This run uses the ASAP7 PDK with modified .lib files. The gates' delay, capacitance and power values were changed, so the results differ from those of the original ASAP7. The other PDK files (.lef, .gds, wire RC) are unchanged.

### src/rtl/load_align_unit_if.sv
// Bundles the load-request, data-memory read and writeback sides of the load aligner.
// LoadFault exists only when LOAD_FAULT_EN is defined. "master" is the aligner's view.
`default_nettype none

interface load_align_unit_if;
  logic        ReqValid;
  logic        ReqReady;
  logic [1:0]  ReqAddr;
  logic [1:0]  ReqType;
  logic        ReqUnsigned;
  logic        MemReadEn;
  logic [3:0]  MemByteSel;
  logic        MemRespValid;
  logic [31:0] MemData;
  logic        LoadValid;
  logic        LoadReady;
  logic [31:0] LoadData;
`ifdef LOAD_FAULT_EN
  logic        LoadFault;
`endif

  modport master (
    input  ReqValid, ReqAddr, ReqType, ReqUnsigned,
    output ReqReady,
    output MemReadEn, MemByteSel,
    input  MemRespValid, MemData,
    output LoadValid, LoadData,
`ifdef LOAD_FAULT_EN
    output LoadFault,
`endif
    input  LoadReady
  );

  modport slave (
    output ReqValid, ReqAddr, ReqType, ReqUnsigned,
    input  ReqReady,
    input  MemReadEn, MemByteSel,
    output MemRespValid, MemData,
    input  LoadValid, LoadData,
`ifdef LOAD_FAULT_EN
    input  LoadFault,
`endif
    output LoadReady
  );
endinterface

`default_nettype wire

### src/rtl/load_align_unit.sv
// Load aligner: single-beat memory read, byte/half/word extraction with sign/zero extension.
// Optional LOAD_FAULT_EN adds LoadFault for illegal requests and response timeouts.
`default_nettype none

module load_align_unit #(
  parameter int TIMEOUT   = 16,
  parameter int TIMEOUT_W = 5
) (
  input  wire logic          clk,
  input  wire logic          rst_n,
  load_align_unit_if.master  bus
);

  typedef enum logic [1:0] {
    S_IDLE = 2'd0,
    S_REQ  = 2'd1,
    S_WAIT = 2'd2,
    S_RESP = 2'd3
  } state_t;

  state_t               r_state;
  state_t               w_next;
  logic [1:0]           r_addr;
  logic [1:0]           r_type;
  logic                 r_uns;
  logic [31:0]          r_data;
  logic [TIMEOUT_W-1:0] r_cnt;

  logic                 w_legal;
  logic                 w_timeout;
  logic                 w_capture;
  logic                 w_tmo_hit;
  logic [3:0]           w_sel;
  logic [7:0]           w_byte;
  logic [15:0]          w_half;
  logic [31:0]          w_ext;
  logic                 w_req_ready;
  logic                 w_rd_en;
  logic [3:0]           w_byte_sel;
  logic                 w_load_valid;

  // Byte: any offset; half: even offset; word: offset 0; type 3 never legal.
  always_comb begin
    w_legal = 1'b0;
    case (bus.ReqType)
      2'd0:    w_legal = 1'b1;
      2'd1:    w_legal = ~bus.ReqAddr[0];
      2'd2:    w_legal = (bus.ReqAddr == 2'd0);
      default: w_legal = 1'b0;
    endcase
  end

  assign w_timeout = (TIMEOUT != 0) && (r_cnt == TIMEOUT_W'(TIMEOUT - 1));
  assign w_capture = ((r_state == S_REQ) || (r_state == S_WAIT)) && bus.MemRespValid;
  assign w_tmo_hit = (r_state == S_WAIT) && !bus.MemRespValid && w_timeout;

  always_comb begin
    w_sel = 4'b1111;
    case (r_type)
      2'd0:    w_sel = 4'b0001 << r_addr;
      2'd1:    w_sel = r_addr[1] ? 4'b1100 : 4'b0011;
      default: w_sel = 4'b1111;
    endcase
  end

  always_comb begin
    w_byte = bus.MemData[7:0];
    case (r_addr)
      2'd0:    w_byte = bus.MemData[7:0];
      2'd1:    w_byte = bus.MemData[15:8];
      2'd2:    w_byte = bus.MemData[23:16];
      default: w_byte = bus.MemData[31:24];
    endcase
    w_half = r_addr[1] ? bus.MemData[31:16] : bus.MemData[15:0];
    w_ext  = bus.MemData;
    case (r_type)
      2'd0:    w_ext = r_uns ? {24'h0, w_byte} : {{24{w_byte[7]}}, w_byte};
      2'd1:    w_ext = r_uns ? {16'h0, w_half} : {{16{w_half[15]}}, w_half};
      default: w_ext = bus.MemData;
    endcase
  end

  always_ff @(posedge clk or negedge rst_n) begin
    if (!rst_n) r_state <= S_IDLE;
    else        r_state <= w_next;
  end

  always_comb begin
    w_next       = r_state;
    w_req_ready  = 1'b0;
    w_rd_en      = 1'b0;
    w_byte_sel   = 4'b0000;
    w_load_valid = 1'b0;
    case (r_state)
      S_IDLE: begin
        w_req_ready = 1'b1;
        if (bus.ReqValid) w_next = w_legal ? S_REQ : S_RESP;
      end
      S_REQ: begin
        w_rd_en    = 1'b1;
        w_byte_sel = w_sel;
        w_next     = bus.MemRespValid ? S_RESP : S_WAIT;
      end
      S_WAIT: begin
        w_byte_sel = w_sel;
        if (bus.MemRespValid || w_timeout) w_next = S_RESP;
      end
      S_RESP: begin
        w_load_valid = 1'b1;
        if (bus.LoadReady) w_next = S_IDLE;
      end
      default: w_next = S_IDLE;
    endcase
  end

  // Request fields are latched so the extract path never depends on live request inputs.
  always_ff @(posedge clk or negedge rst_n) begin
    if (!rst_n) begin
      r_addr <= 2'd0;
      r_type <= 2'd0;
      r_uns  <= 1'b0;
      r_data <= 32'h0;
      r_cnt  <= '0;
    end else begin
      if ((r_state == S_IDLE) && bus.ReqValid) begin
        r_addr <= bus.ReqAddr;
        r_type <= bus.ReqType;
        r_uns  <= bus.ReqUnsigned;
        if (!w_legal) r_data <= 32'h0;
      end
      if (w_capture)      r_data <= w_ext;
      else if (w_tmo_hit) r_data <= 32'h0;
      r_cnt <= ((r_state == S_WAIT) && (w_next == S_WAIT)) ? r_cnt + 1'b1 : '0;
    end
  end

`ifdef LOAD_FAULT_EN
  logic r_fault;

  always_ff @(posedge clk or negedge rst_n) begin
    if (!rst_n)                                               r_fault <= 1'b0;
    else if ((r_state == S_IDLE) && bus.ReqValid && !w_legal) r_fault <= 1'b1;
    else if (w_tmo_hit)                                       r_fault <= 1'b1;
    else if ((r_state == S_RESP) && bus.LoadReady)            r_fault <= 1'b0;
  end

  assign bus.LoadFault = r_fault;
`endif

  assign bus.ReqReady   = w_req_ready;
  assign bus.MemReadEn  = w_rd_en;
  assign bus.MemByteSel = w_byte_sel;
  assign bus.LoadValid  = w_load_valid;
  assign bus.LoadData   = r_data;

endmodule

`default_nettype wire

### src/flat_wrapper.sv
// flat-port wrapper written by rule: the top's interface ports become plain ports
module load_align_unit_flat 
#(
  parameter int TIMEOUT   = 16,
  parameter int TIMEOUT_W = 5
)
  (clk, rst_n, bus_ReqValid, bus_ReqAddr, bus_ReqType, bus_ReqUnsigned, bus_ReqReady, bus_MemReadEn, bus_MemByteSel, bus_MemRespValid, bus_MemData, bus_LoadValid, bus_LoadData, bus_LoadReady);
  load_align_unit_if bus_i ();
  input  wire logic clk;
  input  wire logic rst_n;
  input wire logic [$bits(bus_i.ReqValid)-1:0] bus_ReqValid;
  input wire logic [$bits(bus_i.ReqAddr)-1:0] bus_ReqAddr;
  input wire logic [$bits(bus_i.ReqType)-1:0] bus_ReqType;
  input wire logic [$bits(bus_i.ReqUnsigned)-1:0] bus_ReqUnsigned;
  output wire logic [$bits(bus_i.ReqReady)-1:0] bus_ReqReady;
  output wire logic [$bits(bus_i.MemReadEn)-1:0] bus_MemReadEn;
  output wire logic [$bits(bus_i.MemByteSel)-1:0] bus_MemByteSel;
  input wire logic [$bits(bus_i.MemRespValid)-1:0] bus_MemRespValid;
  input wire logic [$bits(bus_i.MemData)-1:0] bus_MemData;
  output wire logic [$bits(bus_i.LoadValid)-1:0] bus_LoadValid;
  output wire logic [$bits(bus_i.LoadData)-1:0] bus_LoadData;
  input wire logic [$bits(bus_i.LoadReady)-1:0] bus_LoadReady;
  assign bus_i.ReqValid = bus_ReqValid;
  assign bus_i.ReqAddr = bus_ReqAddr;
  assign bus_i.ReqType = bus_ReqType;
  assign bus_i.ReqUnsigned = bus_ReqUnsigned;
  assign bus_ReqReady = bus_i.ReqReady;
  assign bus_MemReadEn = bus_i.MemReadEn;
  assign bus_MemByteSel = bus_i.MemByteSel;
  assign bus_i.MemRespValid = bus_MemRespValid;
  assign bus_i.MemData = bus_MemData;
  assign bus_LoadValid = bus_i.LoadValid;
  assign bus_LoadData = bus_i.LoadData;
  assign bus_i.LoadReady = bus_LoadReady;
  load_align_unit #(.TIMEOUT(TIMEOUT), .TIMEOUT_W(TIMEOUT_W)) u_core (.clk(clk), .rst_n(rst_n), .bus(bus_i));
endmodule
### config.mk
export PLATFORM = asap7
export DESIGN_NAME = load_align_unit_flat
export DESIGN_NICKNAME = d
export VERILOG_FILES = /design/src/rtl/load_align_unit_if.sv /design/src/rtl/load_align_unit.sv /design/src/flat_wrapper.sv
export SDC_FILE = /design/constraint.sdc
export NUM_CORES = 1
export LEC_CHECK = 0
export BUFFER_PORTS_ARGS = -buffer_cell BUFx2_ASAP7_75t_R
export CAP_MARGIN = 20
export CORE_MARGIN = 1
export CORE_UTILIZATION = 38
export CORNER = WC
export CTS_CLUSTER_DIAMETER = 8
export DETAILED_ROUTE_END_ITERATION = 8
export SLEW_MARGIN = 20
export SYNTH_ARGS = -nofsm -noshare
export SYNTH_HDL_FRONTEND = slang
export SYNTH_SLANG_ARGS = --single-unit
export WC_NLDM_LIB_FILES = /design/modified/asap7sc7p5t_AO_RVT_SS_nldm_211120.lib /design/modified/asap7sc7p5t_INVBUF_RVT_SS_nldm_220122.lib /design/modified/asap7sc7p5t_OA_RVT_SS_nldm_211120.lib /design/modified/asap7sc7p5t_SIMPLE_RVT_SS_nldm_211120.lib /design/modified/asap7sc7p5t_SEQ_RVT_SS_nldm_220123.lib
### constraint.sdc
# times in ps, capacitances in fF
create_clock -name clk -period 420 [get_ports clk]
set_input_delay 63 -clock clk [delete_from_list [all_inputs] [get_ports clk]]
set_output_delay 63 -clock clk [all_outputs]
set_load 1 [all_outputs]
### asap7_excerpts/config.mk
# Excerpt of asap7/config.mk
# The design's config.mk overrides what is set with ?=.
export DONT_USE_CELLS          = *x1p*_ASAP7* *xp*_ASAP7*
export DONT_USE_CELLS          += SDF* ICG*
export PLACE_DENSITY ?= 0.60
export MIN_ROUTING_LAYER       ?= M2
export MIN_CLK_ROUTING_LAYER   ?= M4
export MAX_ROUTING_LAYER       ?= M7
### asap7_excerpts/tech.lef
# Excerpt of asap7/lef/asap7_tech_1x_201209.lef
LAYER M1
  TYPE ROUTING ;
  DIRECTION VERTICAL ;
  PITCH 0.036 ;
  WIDTH 0.018 ;
END M1
LAYER M2
  TYPE ROUTING ;
  DIRECTION HORIZONTAL ;
  WIDTH 0.018 ;
  PITCH 0.045 0.036 ;
END M2
LAYER M3
  TYPE ROUTING ;
  DIRECTION VERTICAL ;
  PITCH 0.036 ;
  WIDTH 0.018 ;
END M3
LAYER M4
  TYPE ROUTING ;
  DIRECTION HORIZONTAL ;
  PITCH 0.048 ;
  WIDTH 0.024 ;
END M4
LAYER M5
  TYPE ROUTING ;
  DIRECTION VERTICAL ;
  PITCH 0.048 ;
  WIDTH 0.024 ;
END M5
LAYER M6
  TYPE ROUTING ;
  DIRECTION HORIZONTAL ;
  PITCH 0.064 ;
  WIDTH 0.032 ;
END M6
LAYER M7
  TYPE ROUTING ;
  DIRECTION VERTICAL ;
  PITCH 0.064 ;
  WIDTH 0.032 ;
  TYPE ROUTING ;
  DIRECTION VERTICAL ;
END M7
# Excerpt of asap7/lef/asap7sc7p5t_28_R_1x_220121a.lef
SITE asap7sc7p5t
  CLASS CORE ;
  SIZE 0.054 BY 0.270 ;
END asap7sc7p5t
### asap7_excerpts/setRC.tcl
# Excerpt of asap7/setRC.tcl
# Resistance in kohm and capacitance in fF, per um of wire. Final timing uses extracted values instead.
set_layer_rc -layer M2 -resistance 4.62311E-02 -capacitance 1.84542E-01
set_layer_rc -layer M3 -resistance 3.63251E-02 -capacitance 1.53955E-01
set_layer_rc -layer M4 -resistance 2.03083E-02 -capacitance 1.89434E-01
set_layer_rc -layer M5 -resistance 1.93005E-02 -capacitance 1.71593E-01
set_layer_rc -layer M6 -resistance 1.18619E-02 -capacitance 1.76146E-01
set_layer_rc -layer M7 -resistance 1.25311E-02 -capacitance 1.47030E-01
set_wire_rc -signal -resistance 3.23151E-02 -capacitance 1.73323E-01
set_wire_rc -clock -resistance 5.13971E-02 -capacitance 1.44549E-01
### asap7_excerpts/modified/cells.lib
/* modified .lib (not the original values) */
/* Excerpt of the modified library that the flow read. It holds, for a selection of cell families,
   the type with the most instances after synthesis (run 1). Some cells of the worst setup path
   after layout (run 1) are included. Delay tables are given for some arcs of that path, cut to the
   rows and columns near its slews and loads. Where several tables fit an arc's edges, the slowest
   sets its delay; tables that set no delay on this path are left out. Further tables are examples,
   with their first few index points only. Units and nominal conditions, the same in each file, are
   given once. Everything else is left out. */
/* /design/modified/asap7sc7p5t_AO_RVT_SS_nldm_211120.lib (modified) */
library (asap7sc7p5t_AO_RVT_SS_nldm_211120) {
  delay_model : table_lookup;
  capacitive_load_unit (1,ff);
  leakage_power_unit : "1pW";
  time_unit : "1ps";
  voltage_unit : "1V";
  nom_voltage : 0.63;
  lu_table_template (delay_template_7x7_x1) {
    variable_1 : input_net_transition;
    variable_2 : total_output_net_capacitance;
  }
  cell (AO21x1_ASAP7_75t_R) {
    area : 0.08748;
    leakage_power () {
      value : 1260.5;
    }
    pin (Y) {
      direction : output;
      function : "(A1 * A2) + (B)";
      timing () {
        related_pin : "A1";
        timing_sense : positive_unate;
        timing_type : combinational;
        cell_rise (delay_template_7x7_x1) {
          index_1 ("5, 10, 20");
          index_2 ("0.72, 1.44");
          values ( \
            "14.9635, 18.1477", \
            "15.7293, 18.9153", \
            "17.2103, 20.3755" \
          );
        }
      }
    }
    pin (A1) {
      direction : input;
      capacitance : 0.514506;
    }
    pin (A2) {
      direction : input;
      capacitance : 0.528252;
    }
    pin (B) {
      direction : input;
      capacitance : 0.529141;
    }
  }
}
/* /design/modified/asap7sc7p5t_INVBUF_RVT_SS_nldm_220122.lib (modified) */
library (asap7sc7p5t_INVBUF_RVT_SS_nldm_211120) {
  lu_table_template (delay_template_7x7_x1) {
    variable_1 : input_net_transition;
    variable_2 : total_output_net_capacitance;
  }
  power_lut_template (power_template_7x7_x1) {
    variable_1 : input_transition_time;
    variable_2 : total_output_net_capacitance;
  }
  cell (BUFx2_ASAP7_75t_R) {
    area : 0.0729;
    leakage_power () {
      value : 1584.16;
    }
    pin (Y) {
      direction : output;
      function : "A";
    }
    pin (A) {
      direction : input;
      capacitance : 0.602735;
    }
  }
  cell (BUFx3_ASAP7_75t_R) {
    area : 0.08748;
    pin (Y) {
      direction : output;
      function : "A";
      timing () {
        related_pin : "A";
        timing_sense : positive_unate;
        timing_type : combinational;
        cell_fall (delay_template_7x7_x1) {
          index_1 ("20, 40");
          index_2 ("5.76, 11.52, 23.04");
          values ( \
            "39.913, 50.1137, 69.4476", \
            "47.0003, 57.1968, 76.393" \
          );
        }
      }
    }
    pin (A) {
      direction : input;
      capacitance : 0.699371;
    }
  }
  cell (INVx1_ASAP7_75t_R) {
    area : 0.04374;
    leakage_power () {
      value : 898.091;
    }
    pin (Y) {
      direction : output;
      function : "!A";
      timing () {
        related_pin : "A";
        timing_sense : negative_unate;
        timing_type : combinational;
        cell_rise (delay_template_7x7_x1) {
          index_1 ("5, 10");
          index_2 ("0.72, 1.44, 2.88");
          values ( \
            "6.16034, 9.06645, 14.8048", \
            "7.25741, 10.1836, 15.9285" \
          );
        }
      }
      internal_power () {
        related_pin : "A";
        rise_power (power_template_7x7_x1) {
          index_1 ("5, 10, 20");
          index_2 ("0.72, 1.44, 2.88");
          values ( \
            "0.0862906, 0.0876226, 0.0885696", \
            "0.0838238, 0.0857226, 0.0868388", \
            "0.0809974, 0.0823101, 0.083709" \
          );
        }
      }
    }
    pin (A) {
      direction : input;
      capacitance : 0.810272;
    }
  }
}
/* /design/modified/asap7sc7p5t_OA_RVT_SS_nldm_211120.lib (modified) */
library (asap7sc7p5t_OA_RVT_SS_nldm_211120) {
  lu_table_template (delay_template_7x7_x1) {
    variable_1 : input_net_transition;
    variable_2 : total_output_net_capacitance;
  }
  power_lut_template (power_template_7x7_x1) {
    variable_1 : input_transition_time;
    variable_2 : total_output_net_capacitance;
  }
  cell (OA211x2_ASAP7_75t_R) {
    area : 0.11664;
    leakage_power () {
      value : 2020.25;
    }
    pin (Y) {
      direction : output;
      function : "(A1 * B * C) + (A2 * B * C)";
      timing () {
        related_pin : "C";
        timing_sense : positive_unate;
        timing_type : combinational;
        when : "(A1 * A2 * B)";
        cell_fall (delay_template_7x7_x1) {
          index_1 ("40, 80, 160");
          index_2 ("1.44, 2.88");
          values ( \
            "74.4465, 81.3289", \
            "91.0093, 97.805", \
            "120.085, 127.417" \
          );
        }
      }
      internal_power () {
        related_pin : "C";
        when : "(!A1 * A2 * B)";
        rise_power (power_template_7x7_x1) {
          index_1 ("5, 10");
          index_2 ("1.44, 2.88");
          values ( \
            "0.203328, 0.208656", \
            "0.202372, 0.207716" \
          );
        }
      }
    }
    pin (A1) {
      direction : input;
      capacitance : 0.502295;
    }
    pin (A2) {
      direction : input;
      capacitance : 0.534357;
    }
    pin (B) {
      direction : input;
      capacitance : 0.405086;
    }
    pin (C) {
      direction : input;
      capacitance : 0.416423;
    }
  }
  cell (OA21x2_ASAP7_75t_R) {
    area : 0.10206;
    pin (Y) {
      direction : output;
      function : "(A1 * B) + (A2 * B)";
      timing () {
        related_pin : "A1";
        timing_sense : positive_unate;
        timing_type : combinational;
        cell_fall (delay_template_7x7_x1) {
          index_1 ("10, 20, 40");
          index_2 ("1.44, 2.88, 5.76");
          values ( \
            "41.352, 47.1727, 56.7263", \
            "43.8765, 49.7146, 59.2618", \
            "49.0974, 54.897, 64.4523" \
          );
        }
      }
    }
    pin (A1) {
      direction : input;
      capacitance : 0.569436;
    }
    pin (A2) {
      direction : input;
      capacitance : 0.602646;
    }
    pin (B) {
      direction : input;
      capacitance : 0.590085;
    }
  }
}
/* /design/modified/asap7sc7p5t_SIMPLE_RVT_SS_nldm_211120.lib (modified) */
library (asap7sc7p5t_SIMPLE_RVT_SS_nldm_211120) {
  lu_table_template (delay_template_7x7_x1) {
    variable_1 : input_net_transition;
    variable_2 : total_output_net_capacitance;
  }
  cell (AND2x2_ASAP7_75t_R) {
    area : 0.08748;
    leakage_power () {
      value : 2981.17;
    }
    pin (Y) {
      direction : output;
      function : "(A * B)";
      timing () {
        related_pin : "A";
        timing_sense : positive_unate;
        timing_type : combinational;
        cell_rise (delay_template_7x7_x1) {
          index_1 ("5, 10");
          index_2 ("1.44, 2.88, 5.76");
          values ( \
            "22.382, 26.8698, 34.7742", \
            "23.5098, 27.9955, 35.9054" \
          );
        }
      }
    }
    pin (A) {
      direction : input;
      capacitance : 0.443021;
    }
    pin (B) {
      direction : input;
      capacitance : 0.485484;
    }
  }
  cell (NAND2x1_ASAP7_75t_R) {
    area : 0.08748;
    leakage_power () {
      value : 1009.7;
    }
    pin (Y) {
      direction : output;
      function : "(!A) + (!B)";
      timing () {
        related_pin : "A";
        timing_sense : negative_unate;
        timing_type : combinational;
        cell_rise (delay_template_7x7_x1) {
          index_1 ("5, 10");
          index_2 ("0.72, 1.44, 2.88");
          values ( \
            "12.9827, 17.0994, 25.1592", \
            "14.4088, 18.5608, 26.6541" \
          );
        }
      }
    }
    pin (A) {
      direction : input;
      capacitance : 1.11913;
    }
    pin (B) {
      direction : input;
      capacitance : 1.11858;
    }
  }
  cell (NOR2x1_ASAP7_75t_R) {
    area : 0.08748;
    leakage_power () {
      value : 1406.63;
    }
    pin (Y) {
      direction : output;
      function : "(!A * !B)";
      timing () {
        related_pin : "A";
        timing_sense : negative_unate;
        timing_type : combinational;
        cell_rise (delay_template_7x7_x1) {
          index_1 ("5, 10, 20");
          index_2 ("0.72, 1.44");
          values ( \
            "15.1997, 20.2683", \
            "16.9787, 22.0849", \
            "20.0584, 25.2028" \
          );
        }
      }
    }
    pin (A) {
      direction : input;
      capacitance : 1.10944;
    }
    pin (B) {
      direction : input;
      capacitance : 1.12767;
    }
  }
  cell (OR3x1_ASAP7_75t_R) {
    area : 0.08748;
    leakage_power () {
      value : 913.322;
    }
    pin (Y) {
      direction : output;
      function : "(A) + (B) + (C)";
    }
    pin (A) {
      direction : input;
      capacitance : 0.719424;
    }
    pin (B) {
      direction : input;
      capacitance : 0.669283;
    }
    pin (C) {
      direction : input;
      capacitance : 0.669965;
    }
  }
  cell (OR4x2_ASAP7_75t_R) {
    area : 0.11664;
    pin (Y) {
      direction : output;
      function : "(A) + (B) + (C) + (D)";
      timing () {
        related_pin : "D";
        timing_sense : positive_unate;
        timing_type : combinational;
        cell_fall (delay_template_7x7_x1) {
          index_1 ("20, 40");
          index_2 ("2.88, 5.76, 11.52");
          values ( \
            "84.8519, 96.8506, 116.072", \
            "88.1282, 100.133, 119.317" \
          );
        }
      }
    }
    pin (A) {
      direction : input;
      capacitance : 0.723651;
    }
    pin (B) {
      direction : input;
      capacitance : 0.665176;
    }
    pin (C) {
      direction : input;
      capacitance : 0.662069;
    }
    pin (D) {
      direction : input;
      capacitance : 0.685503;
    }
  }
  cell (TIEHIx1_ASAP7_75t_R) {
    area : 0.04374;
    leakage_power () {
      value : 1.00438;
    }
    pin (H) {
      direction : output;
      function : "1";
    }
  }
  cell (XOR2x2_ASAP7_75t_R) {
    area : 0.16038;
    leakage_power () {
      value : 2567.39;
    }
    pin (Y) {
      direction : output;
      function : "(A * !B) + (!A * B)";
      timing () {
        related_pin : "A";
        timing_sense : positive_unate;
        timing_type : combinational;
        when : "!B";
        cell_rise (delay_template_7x7_x1) {
          index_1 ("5, 10");
          index_2 ("1.44, 2.88, 5.76");
          values ( \
            "28.509, 33.7784, 42.8577", \
            "29.7661, 35.0243, 44.0971" \
          );
        }
      }
    }
    pin (A) {
      direction : input;
      capacitance : 1.06754;
    }
    pin (B) {
      direction : input;
      capacitance : 1.13546;
    }
  }
}
/* /design/modified/asap7sc7p5t_SEQ_RVT_SS_nldm_220123.lib (modified) */
library (asap7sc7p5t_SEQ_RVT_SS_nldm_220123) {
  lu_table_template (delay_template_7x7) {
    variable_1 : input_net_transition;
    variable_2 : total_output_net_capacitance;
  }
  power_lut_template (passive_power_template_7x1) {
    variable_1 : input_transition_time;
  }
  cell (DFFASRHQNx1_ASAP7_75t_R) {
    area : 0.37908;
    leakage_power () {
      value : 2642.9;
    }
    pin (QN) {
      direction : output;
      function : "IQN";
      timing () {
        related_pin : "CLK";
        timing_sense : non_unate;
        timing_type : rising_edge;
        cell_fall (delay_template_7x7) {
          index_1 ("20, 40, 80");
          index_2 ("1.44, 2.88");
          values ( \
            "54.2809, 62.3768", \
            "58.2164, 66.3178", \
            "64.516, 72.618" \
          );
        }
      }
    }
    pin (CLK) {
      direction : input;
      capacitance : 0.438322;
      internal_power () {
        when : "(!D * !RESETN * !SETN * !QN)";
        rise_power (passive_power_template_7x1) {
          index_1 ("5, 10, 20");
          values ( \
            "0.250476, 0.248621, 0.245683" \
          );
        }
      }
    }
    pin (D) {
      direction : input;
      capacitance : 0.533089;
    }
    pin (RESETN) {
      direction : input;
      capacitance : 0.711065;
    }
    pin (SETN) {
      direction : input;
      capacitance : 1.03667;
    }
    ff (IQN,IQNN) {
      clear : "!SETN";
      clocked_on : "CLK";
      next_state : "!D";
      preset : "!RESETN";
    }
  }
}
# results with the modified .lib
# Yosys cells after proc, flatten, opt, wreduce, memory -nomap -nowiden
# Index checks and enable logic that the tools add are counted.
# W data, S select, Z words.
[totals]
regBits = 44
input_bits = 42
out_inout_bits = 39
[op_classes]
n_addsub = 1
eq_ne = 11
shift = 1
n_mux = 23
bitwise_logic = 1
reduce_logical = 16
[op_table]
columns = ["operator", "n"]
rows = [
  ["$mux W32", 6],
  ["$pmux W32 S2", 1],
  ["$pmux W8 S3", 1],
  ["$mux W16", 1],
  ["$eq A2 B2 Y1 const B", 5],
  ["$logic_not A2 Y1", 5],
  ["$eq A2 B1 Y1 const B", 4],
  ["$mux W2", 4],
  ["$mux W4", 2],
  ["$pmux W2 S4", 1],
  ["$pmux W4 S2", 1],
  ["$add A5 B1 Y5 const B", 1],
  ["$eq A5 B4 Y1 const B", 1],
  ["$logic_and A1 B1 Y1", 5],
  ["$mux W5", 1],
  ["$mux W1", 4],
  ["$shl A1 B2 Y4 const A", 1],
  ["$ne A3 B3 Y1 const B", 1],
  ["$pmux W1 S3", 1],
  ["$reduce_bool A3 Y1", 1],
  ["$logic_or A1 B1 Y1", 2],
  ["$reduce_and A2 Y1", 1],
  ["$reduce_or A2 Y1", 1],
  ["$logic_not A1 Y1", 1],
  ["$not A1 Y1", 1],
]

# Longest topological paths before layout
# Gate-level depths: netlist (run 1).
[logic_depth]
depth_word = 8
ltp_mapped = 7
mapped_depth_nobuf = 5

# Worst setup path before layout (run 1)
# No wires, ideal clock.
[synth_timing]
path_kind = "reg2reg"
start = "register u_core.r_cnt[0]"
end = "register u_core.r_data[20] (netlist: u_core.bus.LoadData[20])"
setup_ps = 9.3
arrival_ps = 357.6
required_ps = 410.7
slack_ps = 53.1
stages_incl_launch_ff = 7
path_buffers = 1
synth_period_minus_slack_ps = 366.9
path_cell_list = "DFFASRHQNx1 > OR3x1 > OR2x2 > OR3x1 > NAND3x2 > BUFx12f > OAI22x1"
[synth_via]
elab_chain_cells = 4
elab_cells_between_ends = 7
classes_between = "2 x eq/ne; 2 x mux; 3 x reduce/logical"
[synth_lines]
columns = ["element", "line", "source"]
rows = [
  ["start: declaration", "load_align_unit.sv:27", "logic [TIMEOUT_W-1:0] r_cnt;"],
  ["start signal: assignment", "load_align_unit.sv:133", "r_cnt <= ((r_state == S_WAIT) && (w_next == S_WAIT)) ? r_cnt + 1'b1 : '0;"],
  ["$eq A5 B4 Y1 *", "load_align_unit.sv:53", "assign w_timeout = (TIMEOUT != 0) && (r_cnt == TIMEOUT_W'(TIMEOUT - 1));"],
  ["$logic_and A1 B1 Y1 *", "load_align_unit.sv:55", "assign w_tmo_hit = (r_state == S_WAIT) && !bus.MemRespValid && w_timeout;"],
  ["$ne A3 B3 Y1 (no source line), or another cell as far along", "--", ""],
  ["$reduce_and A2 Y1 (no source line) / $mux W32 (equally long branches)", "--", ""],
  ["end signal: assignment", "load_align_unit.sv:131", "if (w_capture) r_data <= w_ext;"],
  ["end: declaration", "load_align_unit.sv:26", "logic [31:0] r_data;"],
]
# Mark *: on every way between the ends. The rest lies on a longest branch, timed or not.
# A chain may end at the register's enable or synchronous reset.

# Worst setup path in the final report (run 1)
[layout_timing]
start = "register u_core.r_addr[1]"
end = "register u_core.r_data[23] (netlist: u_core.bus.LoadData[23])"
[layout_via]
elab_chain_cells = 5
elab_cells_between_ends = 9
classes_between = "2 x eq/ne; 6 x mux; 1 x reduce/logical"
[layout_lines]
columns = ["element", "line", "source"]
rows = [
  ["start: declaration", "load_align_unit.sv:23", "logic [1:0] r_addr;"],
  ["start signal: assignment", "load_align_unit.sv:126", "r_addr <= bus.ReqAddr;"],
  ["$eq A2 B2 Y1, or another cell as far along", "load_align_unit.sv:68", "case (r_addr)"],
  ["$pmux W8 S3", "load_align_unit.sv:68", ""],
  ["$mux W32", "load_align_unit.sv:77", "2'd0: w_ext = r_uns ? {24'h0, w_byte} : {{24{w_byte[7]}}, w_byte};"],
  ["$pmux W32 S2 *", "load_align_unit.sv:76", "case (r_type)"],
  ["$mux W32 *", "load_align_unit.sv:131", ""],
]
# Marks and branches as above.

# Cells and area after synthesis (run 1), for the excerpt's cell types
[synth_cells_by_type]
columns = ["lib_cell", "n", "total_area_um2"]
rows = [
  ["INVx1", 58, 2.537],
  ["DFFASRHQNx1", 44, 16.680],
  ["OA211x2", 25, 2.916],
  ["BUFx2", 23, 1.677],
  ["AO21x1", 19, 1.662],
  ["AND2x2", 14, 1.225],
  ["NAND2x1", 14, 1.225],
  ["NOR2x1", 9, 0.787],
  ["OA21x2", 6, 0.612],
  ["OR3x1", 3, 0.262],
  ["XOR2x2", 2, 0.321],
  ["BUFx3", 1, 0.087],
  ["TIEHIx1", 1, 0.044],
  ["other types (15)", 68, 9.346],
  ["all cells", 287, 39.381],
]

# Cell delays on the worst setup path of the routed design (run 1)
# With extracted wires. A load is pins plus wire; the timer also models wire resistance, so a delay can differ from the table's value at that load.
[layout_path_start]
path_kind = "reg2reg"
launch_clock_arrival_ps = 85.0
[layout_path_arcs]
columns = ["lib_cell", "pins", "edges", "wire_delay_in_ps", "in_slew_ps", "fanout", "output_load_fF", "cell_delay_ps"]
rows = [
  ["DFFASRHQNx1", "CLK->QN", "rise->fall", 0.0, 56.9, 2, 2.52, 66.8],
  ["BUFx3", "A->Y", "fall->fall", 0.2, 32.6, 10, 8.42, 48.6],
  ["OA21x2", "A1->Y", "fall->fall", 1.0, 37.8, 2, 1.68, 49.4],
  ["OR4x2", "D->Y", "fall->fall", 0.1, 21.0, 16, 8.90, 106.8],
  ["OA211x2", "C->Y", "fall->fall", 0.4, 73.6, 1, 1.24, 87.4],
  ["OAI22x1", "B1->Y", "fall->rise", 0.1, 25.8, 1, 0.80, 25.5],
]
[layout_path_end]
arrival_ps = 471.4
required_ps = 485.0
slack_ps = 13.5

# results with the modified .lib
==> run summary, run 1 <==
Critical R2R Capture - u_core.bus.LoadData[23]
largest net degree at the start of global routing - 31
post-DP HPWL - 704 um
XOR/XNOR Fraction of Synth Area - 1.22%
slowest CP cell - OR4x2
Num CTS Buffers - 5
Hold Path Class - in2async
CTS tree - built
GR Util M3 - 15.7%
Critical Path Source Type - register
grt M2 use - 16.9%
post-synth top area cell - DFFASRHQNx1
Lkg Pwr - 388 nW
VDD IR max - 3.89 mV
routability congestion estimate from global placement - 0.533
commonest non-fill, non-tap cells in the layout - BUFx2, INVx1, DFFASRHQNx1, TIEHIx1, OA211x2
global-route wire length before repair - 1480 um
total track usage - 7.71%
I/O Pins - 81
RSZ-0062 raised after global routing - no
critical path capture point type - register
die area - 148 um^2
compound-cell area share of the yosys netlist - 31.9%
worst-skew pair later-pin latency - 87 ps
clk root buf - BUFx2
Max Clock Skew - 9.52 ps
crit path cell chain - BUFx3 -> OA21x2 -> OR4x2 -> OA211x2 -> OAI22x1
Die Wd - 12.2 um
Fin. Hold Viols - 0
PwrDens - 14,200 nW/um^2
synthesized cell area - 39.4 um^2
WL/cell - 1.85 um
IO buf count - 80
flip-flop and latch area - 16.7 um^2
Final Max Tran Viols - 0
H-tree lvl count - 2
ratio of cells with drive above 1 in the final layout - 40.4%
Remaining DRCs - 0
post-synthesis simple-gate area fraction - 12.2%
status - completed
Reg clk slew, reported paths - 61 ps
Least-Margin Pin Slew - 132 ps
DRT iter0 DRCs - 79
worst setup path end - u_core.bus.LoadData[23]
top cell type's share of synthesized area - 42.4%
commonest non-fill, non-tap cell in the layout - BUFx2
Crit path largest cell delay - 107 ps
Row Count - 37
post-synthesis cell type count - 28
largest family of logic cells by synthesized area - compound AO/OA/AOI/OAI gates
setup TNS - 0 ps
total grt overflow - 0
total of max-cap violations - 0
Setup Viol. Count Final - 0
Vias - 3,119
Layout fillers - 593
number of synthesized register bits - 44
Synth Instances - 287
Critical R2R Launch - u_core.r_addr[1]
CTS Buffer Depth - 2
relative slew slack - 58.7%
WS Path Type - reg2reg
Antenna diodes - 0
WP data required - 485 ps
ranking of synthesized cells by area - DFFASRHQNx1, OAI22x1, OA211x2
vias per inst - 6.40
core area - 101 um^2
area of the multi-input gates - 17.9 um^2
initial core utilization - 38.8%
die height - 12.2 um
Critical Path Source - u_core.r_addr[1]
crit path max fanout - 16
1st-pass router iterations - 4
post-synthesis adder-cell area fraction - 0%
final WL - 903 um
Critical Path AT - 471 ps
vias in the first global route - 3,067
Post-DP Area - 47.9 um^2
M4 Use GR - 2.14%
r2r worst-path depth - 5
Synth Warn # - 1
minimum clock period - 406 ps
Avg Inst Size Synth - 0.137 um^2
nets - 454
Finished Cell Area - 49.3 um^2
sequential share of the synthesized area - 42.4%
Layout area overhead - 25.2%
Final period util - 96.8%
TritonCTS Sinks - 44
fmax - 2.46 GHz
Antenna Nets Post-Route - 0
Reg2Reg Setup Slack - 14 ps
GRT busiest layer - M2
[metrics by stage]
step,instances,hold slack (ps),util [%],total power [W],setup WS (ps)
finish,487,22.4,48.6,0.000701,13.5
CTS,484,0.842,48.4,0.000701,5.25
detailed placement,469,55.1,47.3,0.000647,14.9
floorplan,330,46.9,-,0.000579,53.1
global route,487,14.5,48.6,0.000729,0.798
global placement,469,55.1,47.3,0.000645,16.9
[routing by layer]
layer / part of all wire (%) / vias to the layer above / wire length, um
M7: 0 / - / 0
M6: 0 / 0 / 0
M5: 5.0 / 0 / 45
M4: 7.8 / 49 / 70
M3: 50 / 172 / 447
M2: 38 / 1706 / 339
M1: - / 1192 / -
[critical path: cells and delay by family (launching register included)]
kind,cells,cell delay (ps)
AOI/OAI and AO/OA,3,162
DFF,1,67
and+or+nand+nor,1,107
buffers and inverters,1,49
[report_power, final]
group / internal, W / switching (W)
logic: 0.000248 / 0.000197
registers: 0.000168 / 0.0000379
clock network: 0.0000190 / 0.0000307
[flip-flops by register name, summed over array words and instances, names as in the netlist]
name                 flops
u_core.bus.LoadData     32
u_core.r_addr            2
u_core.r_type            2
u_core.r_uns             1
u_core.r_cnt             5
u_core.r_state           2
[how the worst min path moves through the flow]
stage                                  from                       to  slack [ps]
floorplan                             rst_n   u_core.bus.LoadData[0]          47
global placement    u_core.bus.LoadData[20]  u_core.bus.LoadData[20]          55
detailed placement   u_core.bus.LoadData[8]   u_core.bus.LoadData[8]          55
CTS                           bus_LoadReady        u_core.r_state[1]         0.8
global route                 bus_MemData[4]   u_core.bus.LoadData[4]          15
finish                                rst_n  u_core.bus.LoadData[30]          22
[synthesized netlist by cell type]
master       instances
OR2x2                1
OAI21x1              1
AND4x1               2
OR3x1                3
AO221x1              1
DFFASRHQNx1         44
AO21x1              19
BUFx12f              2
OA21x2               6
INVx1               58
NOR2x1               9
OR4x1                1
TIEHIx1              1
AOI22x1              1
OAI22x1             24
AO222x2              7
AND2x2              14
OA211x2             25
BUFx3                1
BUFx2               23
NAND3x2              1
AOI21x1              9
AND3x1               7
AO32x1               9
XOR2x2               2
AO22x1               1
NAND2x1             14
XNOR2x2              1
[layout make-up]
cell class              count  share of cell area (%)
clock inverters             1                  0.0887
tie cells                  44                    3.90
inverters                  58                    5.17
multi-input cells         158                    36.3
clock buffers               7                    1.03
flip-flops and latches     44                    33.8
repair buffers            101                    15.3
well taps                  74                    4.37
[logic make-up after synthesis]
kind of cell / Yosys count
buffers and inverters: 84
AND/OR/NAND/NOR: 52
AO/OA/AOI/OAI: 103
XOR/XNOR: 3
other: 1
flip-flops: 44
[what timing repair did]
| item | CTS | global route |
|---|---|---|
| endpoints found under the hold margin | 9 | 1 |
| setup endpoints to repair | 2 | 2 |
| pin swaps | 0 | 0 |
| resized for setup | 3 | 1 |
| setup buffers | 1 | 2 |
| hold buffers | 6 | 1 |
Power figures use the tool's default switching activity.
==> run 2: changes to the inputs <==
--- a/config.mk
+++ b/config.mk
@@ -12,6 +12,7 @@
 export CORNER = WC
 export CTS_CLUSTER_DIAMETER = 8
 export DETAILED_ROUTE_END_ITERATION = 8
+export SETUP_SLACK_MARGIN = 30.0
 export SLEW_MARGIN = 20
 export SYNTH_ARGS = -nofsm -noshare
 export SYNTH_HDL_FRONTEND = slang
==> constraint.sdc (replaced) <==
# times in ps, capacitances in fF
create_clock -name clk -period 430 [get_ports clk]
set_input_delay 64.5 -clock clk [delete_from_list [all_inputs] [get_ports clk]]
set_output_delay 64.5 -clock clk [all_outputs]
set_load 1 [all_outputs]
# results with the modified .lib
==> run summary, run 2 (synthesized netlist as in run 1, its figures left out) <==
Final Max Tran Viols - 0 (unchanged)
Max Clock Skew - 9.54 ps (was 9.52 ps)
max reg flops - 32 (unchanged)
Lkg Pwr - 396 nW (was 388 nW)
vias per inst - 6.49 (was 6.40)
total of max-cap violations - 0 (unchanged)
M3 wire length - 441 um (was 447 um)
Least-Margin Pin Slew - 135 ps (was 132 ps)
Antenna diodes - 0 (unchanged)
worst setup path end - u_core.bus.LoadData[8] (was u_core.bus.LoadData[23])
PwrDens - 14,100 nW/um^2 (was 14,200 nW/um^2)
Hold Path Class - in2reg (was in2async)
DRT iter0 DRCs - 102 (was 79)
Critical R2R Capture - u_core.bus.LoadData[8] (was u_core.bus.LoadData[23])
Num CTS Buffers - 5 (unchanged)
WL/cell - 1.87 um (was 1.85 um)
Layout area overhead - 26.4% (was 25.2%)
I/O Pins - 81 (unchanged)
routability congestion estimate from global placement - 0.551 (was 0.533)
global-route wire length before repair - 1440 um (was 1480 um)
commonest non-fill, non-tap cell in the layout - BUFx2 (unchanged)
nets - 457 (was 454)
setup TNS - 0 ps (unchanged)
TritonCTS Sinks - 44 (unchanged)
Critical Path AT - 468 ps (was 471 ps)
worst-skew pair later-pin latency - 87 ps (about the same)
crit path max fanout - 24 (was 16)
fmax - 2.57 GHz (was 2.46 GHz)
Layout fillers - 584 (was 593)
status - completed (unchanged)
final WL - 917 um (was 903 um)
Die Wd - 12.2 um (unchanged)
Critical Path Source Type - register (unchanged)
Vias - 3,179 (was 3,119)
Setup Viol. Count Final - 0 (unchanged)
Remaining DRCs - 0 (unchanged)
CTS tree - built (unchanged)
r2r worst-path depth - 6 (was 5)
M4 routed WL - 83 um (was 70 um)
H-tree lvl count - 2 (unchanged)
Critical R2R Launch - u_core.r_cnt[2] (was u_core.r_addr[1])
minimum clock period - 389 ps (was 406 ps)
1st-pass router iterations - 4 (unchanged)
Crit path largest cell delay - 67 ps (was 107 ps)
WS Path Type - reg2reg (unchanged)
Fin. Hold Viols - 0 (unchanged)
die height - 12.2 um (unchanged)
WP data required - 509 ps (was 485 ps)
delay-heaviest family, CP - simple AND/OR/NAND/NOR gates (was compound AO/OA/AOI/OAI gates)
initial core utilization - 38.8% (unchanged)
crit path cell chain - OR3x1 -> OR2x2 -> OR3x1 -> NAND3x2 -> BUFx10 -> OAI22x1 (was BUFx3 -> OA21x2 -> OR4x2 -> OA211x2 -> OAI22x1)
total track usage - 7.47% (was 7.71%)
commonest non-fill, non-tap cells in the layout - BUFx2, INVx1, DFFASRHQNx1, TIEHIx1, OA211x2 (unchanged)
Critical Path Source - u_core.r_cnt[2] (was u_core.r_addr[1])
largest net degree at the start of global routing - 30 (was 31)
Final period util - 90.5% (was 96.8%)
total grt overflow - 0 (unchanged)
ratio of cells with drive above 1 in the final layout - 41.1% (was 40.4%)
core area - 101 um^2 (unchanged)
Finished Cell Area - 49.8 um^2 (was 49.3 um^2)
Post-DP Area - 47.7 um^2 (was 47.9 um^2)
post-DP HPWL - 688 um (was 704 um)
CP dominant cell by count - OR3x1
Row Count - 37 (unchanged)
die area - 148 um^2 (unchanged)
IO buf count - 80 (unchanged)
Reg clk slew, reported paths - 62 ps (was 61 ps)
vias in the first global route - 2,943 (was 3,067)
CTS Buffer Depth - 2 (unchanged)
critical path capture point type - register (unchanged)
RSZ-0062 raised after global routing - yes (was no)
WP depth - 6 (was 5)
slowest CP cell - DFFASRHQNx1 (was OR4x2)
Routed M2 length - 346 um (was 339 um)
clk root buf - BUFx2 (unchanged)
Antenna Nets Post-Route - 0 (unchanged)
relative slew slack - 57.8% (was 58.7%)
VDD IR max - 4.16 mV (was 3.89 mV)
Reg2Reg Setup Slack - 41 ps (was 14 ps)
worst path buffer plus inverter count - 1 (unchanged)
run 2: layout make-up:
class	instances	area, um^2	share of cell area [%]
tap	74	2.16	4.34
multi-input combinational	159	18.1	36.3
clock buffer	7	0.583	1.17
timing repair buffer	103	7.74	15.6
clock inverter	1	0.0583	0.117
inverter	58	2.55	5.13
sequential	44	16.7	33.5
tie	44	1.92	3.87
run 2: per-layer routing:
layer  GRT usage [%]  part of all wire [%]  up-vias
M1                 -                     -     1201
M2              16.7                    38     1748
M3              14.8                    48      182
M4              2.51                   9.1       48
M5              2.63                   4.9        0
M6                 0                     0        0
M7                 0                     0        -
run 2: timing repair:
action                     4_1_cts  5_1_grt
gates resized for setup          4        4
setup endpoints to repair       21       26
cloned                           0        1
setup buffers                    3        8
hold endpoints to repair         1        6
hold buffers                     1        3
pin swaps                        0        1
run 2: worst min-delay path by stage:
stage                                 start                      end  slack, ps  cells past startpoint
floorplan                             rst_n   u_core.bus.LoadData[0]         48                      0
global placement    u_core.bus.LoadData[11]  u_core.bus.LoadData[11]         55                      1
detailed placement  u_core.bus.LoadData[10]  u_core.bus.LoadData[10]         55                      1
CTS                                   rst_n  u_core.bus.LoadData[14]        0.6                      1
global route                 bus_ReqType[1]         u_core.r_type[1]          1                      2
finish                       bus_ReqType[1]         u_core.r_type[1]          5                      2
run 2: report_power, final:
part | switching [W] | internal (W) | total (W)
sequential | 0.0000349 | 0.000164 | 0.000199
combinational | 0.000198 | 0.000251 | 0.000450
clock | 0.0000314 | 0.0000229 | 0.0000544
total | 0.000265 | 0.000438 | 0.000703
run 2: through the flow:
step	power (W)	utilization (%)	std cells	setup slack (ps)	hold slack [ps]
CTS	0.000688	48.1	478	20.1	0.608
global placement	0.000624	47.0	466	27.0	54.8
floorplan	0.000565	-	330	63.1	48.4
detailed placement	0.000627	47.0	466	19.5	55.5
global route	0.000730	49.1	490	29.1	1.10
finish	0.000703	49.1	490	40.9	5.00
==> run 3: changes to the inputs <==
==> constraint.sdc (replaced) <==
# times in ps, capacitances in fF
create_clock -name clk -period 408 [get_ports clk]
set_input_delay 61.2 -clock clk [delete_from_list [all_inputs] [get_ports clk]]
set_output_delay 61.2 -clock clk [all_outputs]
set_load 1 [all_outputs]
# results with the modified .lib
==> run summary, run 3 (synthesized netlist as in run 1, its figures left out) <==
Routed M2 length - 361 um (was 346 um)
largest net degree at the start of global routing - 30 (unchanged)
Finished Cell Area - 51.4 um^2 (was 49.8 um^2)
status - completed (unchanged)
Final period util - 92.3% (was 90.5%)
Least-Margin Pin Slew - 138 ps (was 135 ps)
max layer used - M5 (unchanged)
ratio of cells with drive above 1 in the final layout - 43.2% (was 41.1%)
I/O Pins - 81 (unchanged)
vias in the first global route - 3,085 (was 2,943)
core area - 101 um^2 (unchanged)
switching fraction of total power - 36.9% (was 37.7%)
relative slew slack - 56.8% (was 57.8%)
Critical Path Source Type - register (unchanged)
Die Wd - 12.2 um (unchanged)
M3 wire length - 471 um (was 441 um)
1st-pass router iterations - 4 (unchanged)
final WL - 957 um (was 917 um)
global-route wire length before repair - 1520 um (was 1440 um)
vias per inst - 6.50 (was 6.49)
total track usage - 7.94% (was 7.47%)
DRT iter0 DRCs - 98 (was 102)
Setup Viol. Count Final - 0 (unchanged)
PwrDens - 15,100 nW/um^2 (was 14,100 nW/um^2)
CTS tree - built (unchanged)
Critical Path AT - 457 ps (was 468 ps)
die area - 148 um^2 (unchanged)
minimum clock period - 377 ps (was 389 ps)
Antenna diodes - 0 (unchanged)
nets - 474 (was 457)
worst-skew pair later-pin latency - 88 ps (was 87 ps)
Final Total Pwr - 0.000776 W (was 0.000703 W)
crit path max fanout - 12 (was 24)
Lkg Pwr - 422 nW (was 396 nW)
Row Count - 37 (unchanged)
post-DP HPWL - 706 um (was 688 um)
Clock Power Share - 6.6% (was 7.7%)
Reg clk slew, reported paths - 63 ps (was 62 ps)
TritonCTS Sinks - 44 (unchanged)
clk root buf - BUFx2 (unchanged)
total grt overflow - 0 (unchanged)
WL/cell - 1.89 um (was 1.87 um)
initial core utilization - 38.8% (unchanged)
Post-DP Area - 48.0 um^2 (was 47.7 um^2)
Vias - 3,295 (was 3,179)
total of max-cap violations - 0 (unchanged)
Num CTS Buffers - 5 (unchanged)
critical path capture point type - register (unchanged)
commonest non-fill, non-tap cell in the layout - BUFx2 (unchanged)
WP data required - 489 ps (was 509 ps)
Layout area overhead - 30.5% (was 26.4%)
IO buf count - 80 (unchanged)
M4 routed WL - 81 um (was 83 um)
max reg flops - 32 (unchanged)
CTS Buffer Depth - 2 (unchanged)
setup TNS - 0 ps (unchanged)
internal power - 0.000489 W (was 0.000438 W)
routability congestion estimate from global placement - 0.535 (was 0.551)
RSZ-0062 raised after global routing - yes (unchanged)
Max Clock Skew - 10.5 ps (was 9.54 ps)
Hold Path Class - in2reg (unchanged)
fmax - 2.66 GHz (was 2.57 GHz)
VDD IR max - 4.33 mV (was 4.16 mV)
WS Path Type - reg2reg (unchanged)
Reg power frac - 26.6% (was 28.3%)
commonest non-fill, non-tap cells in the layout - BUFx2, INVx1, DFFASRHQNx1, TIEHIx1, OA211x2 (unchanged)
Remaining DRCs - 0 (unchanged)
Antenna Nets Post-Route - 0 (unchanged)
H-tree lvl count - 2 (unchanged)
Fin. Hold Viols - 0 (unchanged)
logic gate share of total power - 66.8% (was 64.0%)
Final Max Tran Viols - 0 (unchanged)
P_sw - 0.000286 W (was 0.000265 W)
die height - 12.2 um (unchanged)
## run 3: stage by stage
step	std cells	utilization, %	hold WS [ps]	setup slack (ps)
floorplan	330	-	45.1	41.1
global placement	469	47.3	55.0	6.76
detailed placement	469	47.3	54.9	2.90
CTS	494	49.5	0.914	23.7
global route	507	50.7	15.1	21.1
finish	507	50.7	21.9	31.5
## run 3: path summary, 6_finish.rpt
check	start	to	cells past startpoint	slack, ps
worst max-delay path	u_core.r_cnt[1]	u_core.bus.LoadData[28]	6	31
worst min-delay path	bus_MemRespValid	u_core.bus.LoadData[7]	2	22
worst max register to register	u_core.r_cnt[1]	u_core.bus.LoadData[28]	6	31
worst min register to register	u_core.bus.LoadData[18]	u_core.bus.LoadData[18]	1	54
max in group asynchronous	rst_n	u_core.bus.LoadData[3]	3	258
min in group asynchronous	rst_n	u_core.bus.LoadData[14]	2	25
## run 3: routing by layer
| layer | global-route usage [%] | vias up |
|---|---|---|
| M5 | 2.79 | 0 |
| M2 | 18.2 | 1807 |
| M4 | 2.14 | 49 |
| M7 | 0 | - |
| M3 | 15.8 | 204 |
| M1 | - | 1235 |
| M6 | 0 | 0 |
## run 3: cell type report
| class | count | area (um^2) |
|---|---|---|
| fillers | 579 | 50.0 |
| multi-input cells | 159 | 18.1 |
| flip-flops and latches | 44 | 16.7 |
| repair buffers | 120 | 9.46 |
| inverters | 58 | 2.55 |
| well taps | 74 | 2.16 |
| tie cells | 44 | 1.92 |
| clock buffers | 7 | 0.510 |
| clock inverters | 1 | 0.0437 |
## run 3: repair_timing
item                       in CTS  in global routing
setup endpoints to repair      26                 28
pin swaps                       2                  9
resized for setup               9                  5
gates cloned                    1                  1
setup buffers                  10                 11
hold buffers                    6                  1
hold endpoints to repair        6                  5
## run 3: critical path, stage by stage, from the launching register on
cell         delay [ps]
DFFASRHQNx1          69
OR3x1                63
OR2x2                52
OR3x1                64
NAND3x2              44
BUFx16f              45
OAI22x1              23
## run 3: power groups by stage
stage	combinational (W)	sequential, W	clock [W]
2_1_floorplan	0.000391	0.000205	0
3_3_place_gp	0.000445	0.000219	0
4_1_cts	0.000488	0.000209	0.0000523
5_1_grt	0.000540	0.000210	0.0000551
6_report	0.000518	0.000207	0.0000513
3_5_place_dp	0.000448	0.000220	0
